<file path="config.mk">
export PLATFORM = ihp-sg13g2
export DESIGN_NAME = alu_sequencer
export DESIGN_NICKNAME = d
export VERILOG_FILES = /design/src/rtl/alu_sequencer.sv
export SDC_FILE = /design/constraint.sdc
export NUM_CORES = 1
export LEC_CHECK = 0
export ABC_AREA = 1
export ABC_CLOCK_PERIOD_IN_PS = 12000
export BUFFER_PORTS_ARGS = -buffer_cell sg13g2_buf_4
export CAP_MARGIN = 0
export CORE_ASPECT_RATIO = 1.2
export CORE_MARGIN = 25
export CORE_UTILIZATION = 60
export DETAILED_ROUTE_END_ITERATION = 7
export PLACE_DENSITY_LB_ADDON = 0.05
export REMOVE_ABC_BUFFERS = 1
export SYNTH_ARGS = -nofsm -noshare
export SYNTH_HDL_FRONTEND = slang
export SYNTH_SLANG_ARGS = --single-unit
</file>
<file path="constraint.sdc">
create_clock -name clk -period 12 [get_ports clk]
set_input_delay 3 -clock clk [delete_from_list [all_inputs] [get_ports clk]]
set_output_delay 3 -clock clk [all_outputs]
set_load 0.01 [all_outputs]
</file>
<file path="src/rtl/alu_sequencer.sv">
// Multi-cycle ALU bus controller: latches a command, loads operands from an
// internal register file, captures the ALU result and writes it back, chaining passes.
module alu_sequencer #(
    parameter int WIDTH = 16,
    parameter int REGS  = 8,
    localparam int AW   = (REGS > 1) ? $clog2(REGS) : 1
) (
    input  logic                    clk,
    input  logic                    rst,
    input  logic                    cmdValid,
    output logic                    cmdReady,
    input  logic [3:0]              cmdFunc,
    input  logic [AW-1:0]           cmdDst,
    input  logic [AW-1:0]           cmdSrcA,
    input  logic [AW-1:0]           cmdSrcB,
    input  logic                    cmdUseImm,
    input  logic signed [WIDTH-1:0] cmdImm,
    input  logic [3:0]              cmdCount,
    input  logic                    wrEn,
    input  logic [AW-1:0]           wrAddr,
    input  logic [WIDTH-1:0]        wrData,
    input  logic [AW-1:0]           rdAddr,
    output logic [WIDTH-1:0]        rdData,
    output logic [3:0]              aluFunc,
    output logic signed [WIDTH-1:0] busA,
    output logic signed [WIDTH-1:0] busB,
    output logic                    aluEn,
    input  logic signed [WIDTH-1:0] busD,
    output logic                    doneValid,
    output logic [WIDTH-1:0]        result,
    output logic                    zero,
    output logic                    neg
);

    typedef enum logic [2:0] {
        S_IDLE,
        S_LOAD,
        S_EXEC,
        S_WRITE,
        S_DONE
    } state_t;

    state_t r_state;
    state_t w_state_next;

    logic [3:0]              r_func;
    logic [AW-1:0]           r_dst;
    logic [AW-1:0]           r_src_a;
    logic [AW-1:0]           r_src_b;
    logic                    r_use_imm;
    logic [WIDTH-1:0]        r_imm;
    logic [3:0]              r_remain;
    logic [REGS-1:0][WIDTH-1:0] w_regs;
    logic                    w_accept;
    logic                    w_seq_wr;

    assign w_accept = (r_state == S_IDLE) && cmdValid;
    assign w_seq_wr = (r_state == S_WRITE);

    always_ff @(posedge clk or posedge rst) begin
        if (rst) begin
            r_state <= S_IDLE;
        end else begin
            r_state <= w_state_next;
        end
    end

    always_comb begin
        w_state_next = r_state;
        cmdReady     = 1'b0;
        doneValid    = 1'b0;
        case (r_state)
            S_IDLE: begin
                cmdReady = 1'b1;
                if (cmdValid) begin
                    w_state_next = S_LOAD;
                end
            end
            S_LOAD:  w_state_next = S_EXEC;
            S_EXEC:  w_state_next = S_WRITE;
            S_WRITE: w_state_next = (r_remain != 4'd0) ? S_EXEC : S_DONE;
            S_DONE: begin
                doneValid    = 1'b1;
                w_state_next = S_IDLE;
            end
            default: w_state_next = S_IDLE;
        endcase
    end

    always_ff @(posedge clk or posedge rst) begin
        if (rst) begin
            r_func    <= '0;
            r_dst     <= '0;
            r_src_a   <= '0;
            r_src_b   <= '0;
            r_use_imm <= 1'b0;
            r_imm     <= '0;
            r_remain  <= '0;
            aluFunc   <= '0;
            busA      <= '0;
            busB      <= '0;
            aluEn     <= 1'b0;
            result    <= '0;
            zero      <= 1'b0;
            neg       <= 1'b0;
        end else begin
            case (r_state)
                S_IDLE: begin
                    if (w_accept) begin
                        r_func    <= cmdFunc;
                        r_dst     <= cmdDst;
                        r_src_a   <= cmdSrcA;
                        r_src_b   <= cmdSrcB;
                        r_use_imm <= cmdUseImm;
                        r_imm     <= cmdImm;
                        r_remain  <= cmdCount;
                    end
                end
                S_LOAD: begin
                    busA    <= w_regs[r_src_a];
                    busB    <= r_use_imm ? r_imm : w_regs[r_src_b];
                    aluFunc <= r_func;
                    aluEn   <= 1'b1;
                end
                S_EXEC: begin
                    result <= busD;
                end
                S_WRITE: begin
                    zero <= (result == '0);
                    neg  <= result[WIDTH-1];
                    // A chained pass feeds the previous result back as operand A.
                    if (r_remain != 4'd0) begin
                        r_remain <= r_remain - 4'd1;
                        busA     <= result;
                    end
                end
                S_DONE: begin
                    aluEn <= 1'b0;
                end
                default: ;
            endcase
        end
    end

    // Write-back takes priority over a host write to the same register.
    genvar gi;
    generate
        for (gi = 0; gi < REGS; gi++) begin : g_reg
            logic [WIDTH-1:0] r_q;
            always_ff @(posedge clk or posedge rst) begin
                if (rst) begin
                    r_q <= '0;
                end else if (w_seq_wr && (r_dst == AW'(gi))) begin
                    r_q <= result;
                end else if (wrEn && (wrAddr == AW'(gi))) begin
                    r_q <= wrData;
                end
            end
            assign w_regs[gi] = r_q;
        end
    endgenerate

    assign rdData = w_regs[rdAddr];

endmodule

</file>
# --- After elaboration in Yosys (flattened, before gate mapping) ---
# Index checks and enable logic that the tools add are counted.
classes:
  add_sub_neg: 1
  n_lt_le_gt_ge: 3
  n_eq_ne: 21
  mux: 34
  n_reduce_logical: 36
op_table:
  columns: ["operator", "n"]
  rows:
  - ["two-way mux 16 bit", 21]
  - ["binary-select mux 16 bit (select 3 bit)", 3]
  - ["one-hot mux 16 bit (2 select lines)", 1]
  - ["== test 3 bit, second input constant", 9]
  - ["nonzero test 2 bit", 11]
  - ["== test 3 x 2 -> 1 bit, second input constant", 6]
  - ["logical AND 1 bit", 17]
  - ["zero test 16 bit", 1]
  - ["< comparator 3 x 4 -> 1 bit, second input constant", 3]
  - ["one-hot mux 3 bit (4 select lines)", 1]
  - ["== test 3 x 1 -> 1 bit, second input constant", 3]
  - ["zero test 3 bit", 3]
  - ["two-way mux 4 bit", 2]
  - ["one-hot mux 4 bit (2 select lines)", 1]
  - ["two-way mux 3 bit", 2]
  - ["!= test 2 bit, second input constant", 2]
  - ["AND reduction 2 bit", 2]
  - ["nonzero test 4 bit", 1]
  - ["subtractor 4 x 1 -> 4 bit, second input constant", 1]
  - ["AND reduction 3 bit", 1]
  - ["two-way mux 1 bit", 2]
  - ["!= test 2 x 1 -> 1 bit, second input constant", 1]
  - ["one-hot mux 1 bit (2 select lines)", 1]
word_totals:
  regBits: 220
  input_bits: 76
  out_inout_bits: 73
  elab_cells: 118

# --- Longest topological paths before layout ---
# Gate-level depths: netlist of the first run.
logic_depth:
  ltp_word: 4
  mapped_depth: 12
  ltp_nobuf: 10

# --- Least setup slack after synthesis of the first run ---
# No wires, ideal clock.
synth_path:
  kind: "in2out"
  start: "input port rdAddr[2]"
  end: "output port rdData[10]"
  arrival_ps: 3622
  required_time_ps: 9000
  path_slack_ps: 5378
  cell_stages: 7
  path_buffers: 3
  path_cell_list: "buf_2 > inv_2 > buf_2 > buf_2 > o21ai_1 > o21ai_1 > mux2_1"
synth_via:
  elab_chain_len: 2
synth_rtl:
  columns: ["item", "line_no", "rtl"]
  rows:
  - ["from (decl)", "22", "input logic [AW-1:0] rdAddr,"]
  - ["binary-select mux 16 bit (select 3 bit)", "163", "assign rdData = w_regs[rdAddr];"]
  - ["two-way mux 16 bit (implied by the code)", "163", null]
  - ["to (decl)", "23", "output logic [WIDTH-1:0] rdData,"]
# Every way passes these cells. The select of a mux whose other input is x is not followed.

# --- Worst setup path after layout of the first run ---
# Ends and elaborated chain as after synthesis.

==> results of run 1 <==
metal layers:
layer | vias to the layer above | global-route usage (%)
Metal2 | 6939 | 32.8
Metal4 | 17 | 0.912
Metal5 | - | 0
Metal1 | 7163 | -
Metal3 | 905 | 20.8
power breakdown:
group          switching [uW]  internal, uW
Sequential                239          1470
Combinational             779           518
Clock                     213           368
Total                    1230          2360
registers in the layout (all words and copies together), names as in the netlist, 4 cells and up:
name      count
aluFunc       4
busA         16
busB         16
g.r_q       128
r_func        4
r_imm        16
r_remain      4
result       16
cell families after synthesis:
| logic type | share of synthesized area [%] |
|---|---|
| AO/OA/AOI/OAI | 11.1 |
| AND/OR/NAND/NOR | 34.4 |
| flip-flops | 40.2 |
| multiplexers | 2.24 |
| buffers and inverters | 12.0 |
worst max-delay path, delay by kind of cell:
kind | cells | cell delay [ns]
compound gates | 3 | 0.24
buf+inv | 9 | 1.27
mux | 1 | 0.14
stage by stage:
stage	area, sq um	setup WS (ns)	hold WS (ns)	total power, uW	std cells
after global placement	28200	4.45	0.277	2950	2200
after global routing	29600	4.23	0.311	3770	2234
after CTS	29600	4.41	0.293	3570	2234
after detailed placement	28200	4.41	0.286	2990	2200
after floorplan	24300	5.07	0.269	2410	1805
final	29600	4.33	0.291	3590	2234
worst paths after layout:
path                                        start                      endpoint  depth (start not counted)
setup / recovery                        rdAddr[2]                    rdData[10]                         13
hold / removal              r_imm[10]$_DFFE_PP0P_         r_imm[10]$_DFFE_PP0P_                          2
setup reg to reg           r_state[0]$_DFFE_PP0P_   g_reg[7].r_q[4]$_DFFE_PP0P_                         12
hold reg to reg             r_imm[10]$_DFFE_PP0P_         r_imm[10]$_DFFE_PP0P_                          2
max in group asynchronous                     rst          r_imm[9]$_DFFE_PP0P_                          8
min in group asynchronous                     rst  g_reg[7].r_q[14]$_DFFE_PP0P_                          2
cells in the final DEF (no fill, tap or decap):
cell type  count
nor3_2         9
nor2b_2        7
a22oi_1       17
inv_4          2
buf_8          5
inv_2         22
nand2_1      525
nand4_1        1
buf_16        28
a21o_1         1
o21ai_1       73
nor2b_1        9
inv_1         97
nand2b_1      12
nor2_1        94
nor2_2         4
dfrbpq_1     220
nand2_2      103
mux2_1        33
nor3_1       131
buf_4        148
nor4_1         3
a21oi_1      233
buf_1        247
nand3b_1       1
nand3_1      209
cell type report:
type | count | area share (%)
clock buffer | 33 | 4.69
clock inverter | 1 | 0.0368
inverter | 120 | 2.36
multi-input combinational | 1465 | 43.2
sequential | 220 | 36.4
timing repair buffer | 395 | 13.3
==> summary.txt, run 1 <==
Placed design
  – Post-DP HPWL: 55.9 mm
  – Gpl congestion: 0.552
  – I/O Buffers: 148

Yosys
  – Synth unique cells: 27
  – Top_reg_cell synth: dfrbpq_1
  – Area leader, netlist: dfrbpq_1
  – Count leader, synth: nand2_1
  – Synth Instances: 1983
  – Seq cells post-synth: 220
  – Largest cells by area after synthesis: dfrbpq_1 (40%), nand2_1 (14%), a21oi_1 (7.9%), nand3_1 (7.1%), nor3_1 (4.4%)
  – Syn Area/Cell: 13.5 sq um
  – Post-synthesis sequential area ratio: 40.2%
  – Synth top area share: 40.2%
  – Post-Synthesis Cell Area: 0.0268 sq mm
  – Synth top cells by count: nand2_1 (525), a21oi_1 (233), dfrbpq_1 (220)
  – Count of warnings emitted by yosys: 1

Setup path
  – Sequence of cells on the critical path: buf_4 -> inv_2 -> buf_1 -> buf_1 -> buf_1 -> buf_1 -> buf_1 -> buf_1 -> a21oi_1 -> o21ai_1 -> o21ai_1 -> mux2_1 -> buf_4
  – Most used cell, CP: buf_1
  – Setup Crit Path Kind: in2out
  – Reg2reg setup slack: 9.75 ns
  – Crit-path slowest cell: buf_1
  – Critical path peak fanout: 8
  – CP Capture Type: output pin
  – CP arrival: 4.67 ns
  – Startpoint types: primary input
  – Crit path required time: 9.00 ns
  – Delay of the slowest critical-path stage: 0.21 ns

Detailed routing
  – Drt total wl: 71.1 mm
  – Metal4 WL post-DR: 6.40 mm
  – Via density: 6.73
  – WL per Instance: 31.8 um
  – Final ANT Viol Nets: 0
  – Via Count: 15.0k
  – DR WL Metal3: 31.3 mm
  – Wl on Metal2: 33.3 mm
  – # DRC: 0
  – First DRT Iteration DRCs: 1168
  – Drt first pass iters: 5
  – DR top layer: Metal5

Finish
  – Multi-input combinational cell area: 0.0128 sq mm
  – Fin util: 68.0%
  – Share of cells above drive strength 1: 14.7%
  – Number of fill cells: 2246
  – Reg area: 0.0108 sq mm
  – Diode count: 0
  – P&R area growth vs syn: 10.5%
  – Final nets: 2311

GRT
  – GRT Overall Usage: 13.3%
  – Gr ovfl total: 0
  – First-pass GRT wire length: 104 mm
  – Initial antenna violation count: 0
  – Vias in the first global route: 13.8k
  – Pin count of the biggest net entering global routing: 9

Clock tree
  – Max clock buf depth: 3
  – Post-cts sizing count: 0
  – Clock Sinks: 220
  – H-tree depth: 2
  – Post-CTS Setup Bufs: 0
  – CTS Root Cell: buf_8
  – Worst-path clk slew: 0.03 ns
  – TritonCTS Buffers: 33
  – # hold bufs at CTS: 0
  – CTS tree: done
  – Clock Latency Late Sink: 0.31 ns

Flow run
  – Max-cap viol count: 0

STA
  – Count of final hold-check violations: 0
  – Slew HR: 82.8%
  – Period utilization: 63.9%
  – Tightest Pin Transition: 0.431 ns
  – Setup Viol. Count Final: 0
  – Setup TNS: 0 ns
  – Clock skew: 0.0109 ns
  – Fmax: 130 MHz
  – Max-fanout violation count: 0
  – RSZ-0062 raised after global routing: false
  – Final slew viol count: 0
  – Fin crit period: 7.67 ns

Pwr
  – Peak supply drop: 3.73 mV
  – Leakage power: 1.04 uW
  – Power Dens Cells: 121 mW/mm^2

Die
  – Site Rows: 60
  – Die area: 0.0684 sq mm
  – Die Y: 281 um
  – I/O Pins: 149
  – Well Taps: 0
  – Die Span X: 243 um
  – Core region area: 0.0435 sq mm
  – Initial Util: 61.5%

Min path
  – Hold WC Path Type: reg2reg

Outcome
  – Status: complete, no violations
Note: power is estimated with default switching activity, not from simulation.
==> inputs of run 2 (changes only) <==
Settings changed: ABC_CLOCK_PERIOD_IN_PS 12000 to 7600.
Clock period 12 ns to 7.6 ns, I/O delays scaled along.
==> run 2 against run 1 <==
  * Non-clock buffer count did not move
  * Critical path depth fell by 1
  * Final cell count did not move
  * Sequential power rose by 58%
  * Routed wire length barely moved
  * Power rose by 58%
  * Critical path type unchanged
  * Largest power group unchanged
==> summary.txt, run 2 (same netlist as run 1, synthesis figures left out) <==
Placed design
  – Gpl congestion: 0.551 (-0.16%)
  – Post-placement cell area: 0.0282 sq mm (unchanged)
  – Post-DP HPWL: 55.8 mm (-0.12%)
  – I/O Buffers: 148 (unchanged)

Setup path
  – Beginning of the critical path: rdAddr[2]
  – Reg2reg end: g_reg[0].r_q[3]$_DFFE_PP0P_
  – Critical path peak fanout: 8 (unchanged)
  – Setup Crit Path Kind: in2out
  – Worst reg2reg path startpoint: r_state[0]$_DFFE_PP0P_
  – R2R cell count: 12 (unchanged)
  – CP arrival: 3.38 ns (-1.29 ns)
  – Startpoint types: primary input
  – Crit path required time: 5.70 ns (-3.30 ns)
  – Reg2reg setup slack: 5.35 ns (-4.40 ns)
  – CP Capture Type: output pin
  – Worst Setup EP: rdData[10]

Finish
  – Most frequent cells in the layout: nand2_1 (525), buf_1 (247), a21oi_1 (233)
  – Commonest non-fill, non-tap cell in the layout: nand2_1
  – Diode count: 0 (unchanged)
  – Share of cells above drive strength 1: 14.7% (unchanged)
  – Final nets: 2311 (unchanged)
  – Max reg flops: 128 (unchanged)
  – P&R area growth vs syn: 10.5% (unchanged)
  – Biggest register: g.r_q
  – Fin area: 0.0296 sq mm (unchanged)

STA
  – Count of final hold-check violations: 0 (unchanged)
  – Setup TNS: 0 ns (unchanged)
  – Slew HR: 76.6% (-6.2 points)
  – RSZ-0062 raised after global routing: false
  – Period utilization: 69.5%
  – Hold WS: 0.291 ns (+0.000550 ns)
  – Max-fanout violation count: 0 (unchanged)
  – Fin crit period: 5.28 ns
  – Fmax: 189 MHz
  – Clock skew: 0.0136 ns (+0.00271 ns)
  – Tightest Pin Transition: 0.586 ns (+0.155 ns)
  – Final slew viol count: 0 (unchanged)
  – Setup Viol. Count Final: 0 (unchanged)

GRT
  – Pin count of the biggest net entering global routing: 9 (unchanged)
  – Gr ovfl total: 0 (unchanged)
  – GRT Overall Usage: 13.4% (+0.091 points)
  – Initial antenna violation count: 0 (unchanged)
  – First-pass GRT wire length: 105 mm (+0.77%)
  – Vias in the first global route: 14.0k (+1.4%)

Detailed routing
  – # DRC: 0 (unchanged)
  – Wl on Metal2: 33.4 mm (+0.27%)
  – Via Count: 14.9k (-0.50%)
  – Final ANT Viol Nets: 0 (unchanged)
  – First DRT Iteration DRCs: 1416 (+21%)
  – Drt first pass iters: 5 (unchanged)
  – WL per Instance: 31.8 um (about the same)
  – Drt total wl: 71.1 mm (about the same)
  – Via density: 6.69 (-0.50%)
  – Metal4 WL post-DR: 6.36 mm (-0.50%)
  – DR WL Metal3: 31.3 mm (about the same)

Clock tree
  – Post-cts sizing count: 0 (unchanged)
  – Clock Latency Late Sink: 0.31 ns (about the same)
  – CTS tree: done
  – Worst-path clk slew: 0.03 ns (about the same)
  – Clock Sinks: 220 (unchanged)
  – H-tree depth: 2 (unchanged)
  – Post-CTS Setup Bufs: 0 (unchanged)
  – CTS Root Cell: buf_8
  – TritonCTS Buffers: 33 (unchanged)
  – # hold bufs at CTS: 0 (unchanged)
  – Max clock buf depth: 3 (unchanged)

Flow run
  – Max-cap viol count: 0 (unchanged)

Die
  – Core region area: 0.0435 sq mm (unchanged)
  – Initial Util: 61.5% (unchanged)
  – Well Taps: 0 (unchanged)
  – Site Rows: 60 (unchanged)
  – Die Span X: 243 um (unchanged)
  – I/O Pins: 149 (unchanged)
  – Die area: 0.0684 sq mm (unchanged)
  – Die Y: 281 um (unchanged)

Pwr
  – Leakage power: 1.04 uW (-0.45%)
  – Peak supply drop: 3.34 mV (-10%)
  – Power Dens Cells: 192 mW/mm^2 (+58%)

Min path
  – Hold WC Path Type: reg2reg

Outcome
  – Status: complete, no violations
## run 2: cell counts in the layout (fill, tap and decap cells not counted)
No cell type changed its count.
## run 2: worst min path at each step
stage	depth (start not counted)	slack, ns	end	start
2_1_floorplan	2	0.27	r_func[3]$_DFFE_PP0P_	r_func[3]$_DFFE_PP0P_
3_3_place_gp	2	0.28	aluFunc[3]$_DFFE_PP0P_	r_func[3]$_DFFE_PP0P_
3_5_place_dp	2	0.28	r_imm[7]$_DFFE_PP0P_	r_imm[7]$_DFFE_PP0P_
4_1_cts	2	0.29	r_imm[7]$_DFFE_PP0P_	r_imm[7]$_DFFE_PP0P_
5_1_grt	2	0.31	busB[10]$_DFFE_PP0P_	busB[10]$_DFFE_PP0P_
6_report	2	0.29	r_imm[7]$_DFFE_PP0P_	r_imm[7]$_DFFE_PP0P_
## run 2: cell type report
| cell class | instances | area [sq um] |
|---|---|---|
| Clock buffer | 33 | 1390 |
| Inverter | 120 | 699 |
| Sequential cell | 220 | 10800 |
| Clock inverter | 1 | 10.9 |
| Fill cell | 2270 | 13900 |
| Multi-Input combinational cell | 1465 | 12800 |
| Timing Repair Buffer | 395 | 3940 |
## run 2: critical path, cell delays in order
cell and delay [ns]:
buf_4 0.06, inv_2 0.05, buf_1 0.15, buf_1 0.17, buf_1 0.21, buf_1 0.20, buf_1 0.20, a21oi_1 0.10
o21ai_1 0.05, o21ai_1 0.07, mux2_1 0.13, buf_4 0.08
## run 2: stage by stage
stage	util [%]	instances	setup WS [ns]	total power, uW
after floorplan	-	1805	1.77	3810
after global placement	64.8	2200	2.37	4670
after detailed placement	64.8	2200	2.35	4720
after CTS	68.0	2234	2.35	5640
after global routing	68.0	2234	2.16	5970
final	68.0	2234	2.32	5670
## run 2: where the power goes
part / total (uW) / internal (uW) / switching (uW)
clock network: 924 / 582 / 342
registers: 2700 / 2320 / 377
logic: 2050 / 818 / 1230
total: 5670 / 3720 / 1950
## run 2: layer usage
layer / vias up / global-route usage [%] / share of wire [%]
Metal3: 830 / 21.0 / 44
Metal1: 7169 / - / -
Metal2: 6934 / 32.9 / 47
Metal5: - / 0 / 0.15
Metal4: 16 / 0.944 / 8.9
==> inputs of run 3 (changes only) <==
Settings changed: ABC_CLOCK_PERIOD_IN_PS 7600 to 5500.
Clock period 7.6 ns to 5.5 ns, I/O delays scaled along.
==> run 3 against run 2 <==
  * Die area unchanged
  * Non-clock buffer count increased by 1
  * Global-route usage down 0.15 points
  * Clock power grew 39%
  * Final cell count about the same
  * Routed wire length decreased by 0.50%
  * Register-to-register slack got worse by 2.0 ns
  * Sequential share of layout area is essentially flat
  * Sequential power rose by 38%
  * Worst setup slack got worse by 0.85 ns
  * Largest power group unchanged
==> summary.txt, run 3 (same netlist as run 1, synthesis figures left out) <==
Outcome
  – Status: complete, no violations

STA
  – Tightest Pin Transition: 0.414 ns (-0.172 ns)
  – Setup TNS: 0 ns (unchanged)
  – Final slew viol count: 0 (unchanged)
  – Count of final hold-check violations: 0 (unchanged)
  – Clock skew: 0.00921 ns (-0.00442 ns)
  – Hold WS: 0.291 ns (-0.0000260 ns)
  – Fmax: 248 MHz
  – Fin crit period: 4.03 ns
  – RSZ-0062 raised after global routing: false
  – Max-fanout violation count: 0 (unchanged)
  – Slew HR: 83.5% (+6.9 points)
  – Setup Viol. Count Final: 0 (unchanged)
  – Period utilization: 73.3%

Detailed routing
  – Via density: 6.70 (+0.14%)
  – Final ANT Viol Nets: 0 (unchanged)
  – Drt first pass iters: 5 (unchanged)
  – First DRT Iteration DRCs: 1427 (+0.78%)
  – Via Count: 15.0k (+0.18%)
  – WL per Instance: 31.7 um (-0.54%)
  – Drt total wl: 70.8 mm (-0.50%)
  – # DRC: 0 (unchanged)

Die
  – I/O Pins: 149 (unchanged)
  – Die area: 0.0684 sq mm (unchanged)
  – Core region area: 0.0435 sq mm (unchanged)
  – Initial Util: 61.5% (unchanged)
  – Die Span X: 243 um (unchanged)
  – Site Rows: 60 (unchanged)
  – Die Y: 281 um (unchanged)
  – Well Taps: 0 (unchanged)

Flow run
  – Max-cap viol count: 0 (unchanged)

Clock tree
  – Worst-path clk slew: 0.03 ns (about the same)
  – Clock Latency Late Sink: 0.31 ns (about the same)
  – Post-CTS Setup Bufs: 0 (unchanged)
  – H-tree depth: 2 (unchanged)
  – CTS tree: done
  – Post-cts sizing count: 0 (unchanged)
  – Max clock buf depth: 3 (unchanged)
  – TritonCTS Buffers: 33 (unchanged)
  – CTS Root Cell: buf_8
  – Clock Sinks: 220 (unchanged)
  – # hold bufs at CTS: 0 (unchanged)

Finish
  – Share of cells above drive strength 1: 14.7% (+0.038 points)
  – Biggest register: g.r_q
  – Max reg flops: 128 (unchanged)
  – Most frequent cells in the layout: nand2_1 (525), buf_1 (247), a21oi_1 (233)
  – Number of fill cells: 2254 (-0.70%)
  – Diode count: 0 (unchanged)
  – P&R area growth vs syn: 10.6% (about the same)
  – Multi-input combinational cell area: 0.0128 sq mm (unchanged)
  – Fin util: 68.0% (about the same)
  – Final nets: 2312 (+0.043%)
  – Reg area: 0.0108 sq mm (unchanged)
  – Commonest non-fill, non-tap cell in the layout: nand2_1
  – Non-filler cells in the finished layout: 2235 (+0.045%)

Setup path
  – Setup Crit Path Kind: in2out
  – Delay of the slowest critical-path stage: 0.20 ns (about the same)
  – Startpoint types: primary input
  – Crit path required time: 4.12 ns (-1.58 ns)
  – CP Capture Type: output pin
  – Critical path peak fanout: 8 (unchanged)
  – Sequence of cells on the critical path: buf_4 -> buf_1 -> buf_1 -> buf_1 -> buf_1 -> nand2_1 -> o21ai_1 -> a21oi_1 -> a22oi_1 -> buf_4
  – Crit-path slowest cell: buf_1
  – CP arrival: 2.66 ns (-0.72 ns)
  – Most used cell, CP: buf_1

GRT
  – GRT Overall Usage: 13.3% (-0.15 points)
  – Initial antenna violation count: 0 (unchanged)
  – Vias in the first global route: 14.1k (+0.75%)
  – GR peak layer: Metal2
  – GR Layer Usage Metal3: 20.7% (-0.27 points)
  – Metal2 Use GR: 32.2% (-0.67 points)
  – Gr ovfl total: 0 (unchanged)
  – Routing usage on Metal4: 1.29% (+0.34 points)
  – Pin count of the biggest net entering global routing: 9 (unchanged)
  – First-pass GRT wire length: 104 mm (-0.78%)

Pwr
  – Peak supply drop: 4.92 mV (+47%)
  – Leakage power: 1.04 uW (+0.32%)
  – Power Dens Cells: 264 mW/mm^2 (+38%)

Placed design
  – I/O Buffers: 148 (unchanged)
  – Gpl congestion: 0.554 (+0.56%)
  – Post-DP HPWL: 55.8 mm (-0.12%)
  – Inst Count DP: 2201 (+0.045%)

Min path
  – Hold WC Path Type: reg2reg
run 3: worst paths after layout:
kind,end,slack (ns),start,depth (start not counted)
setup / recovery,rdData[15],1.47,rdAddr[2],10
hold / removal,r_func[3]$_DFFE_PP0P_,0.29,r_func[3]$_DFFE_PP0P_,2
setup reg to reg,g_reg[6].r_q[9]$_DFFE_PP0P_,3.37,r_state[2]$_DFFE_PP0P_,12
hold reg to reg,r_func[3]$_DFFE_PP0P_,0.29,r_func[3]$_DFFE_PP0P_,2
max in group asynchronous,g_reg[0].r_q[5]$_DFFE_PP0P_,2.91,rst,7
min in group asynchronous,result[1]$_DFFE_PP0P_,1.45,rst,2
run 3: through the flow:
stage | total power [uW] | worst slack (ns) | instance area, sq um
2_1_floorplan | 5260 | 0.193 | 24300
3_3_place_gp | 6440 | 1.51 | 28200
3_5_place_dp | 6510 | 1.46 | 28200
4_1_cts | 7790 | 1.46 | 29600
5_1_grt | 8240 | 1.30 | 29600
6_report | 7830 | 1.47 | 29600
run 3: power breakdown:
part           internal, uW  switching, uW
logic                  1130           1690
clock network           804            478
registers              3210            511
run 3: worst max-delay path: cells and delay by family:
family	cells	cell delay [ns]
and+or+nand+nor	1	0.09
buffers and inverters	6	0.90
AOI/OAI and AO/OA	3	0.28
run 3: cell type report:
cell class / count / share of cell area [%]
multi-input combinational: 1465 / 43.2
sequential: 220 / 36.4
timing repair buffer: 396 / 13.3
clock buffer: 33 / 4.69
inverter: 120 / 2.36
clock inverter: 1 / 0.0368
run 3: layer usage:
layer,routed length (um),share of wire [%]
Metal5,91,0.13
Metal4,6700,9.5
Metal3,30900,44
Metal2,33000,47
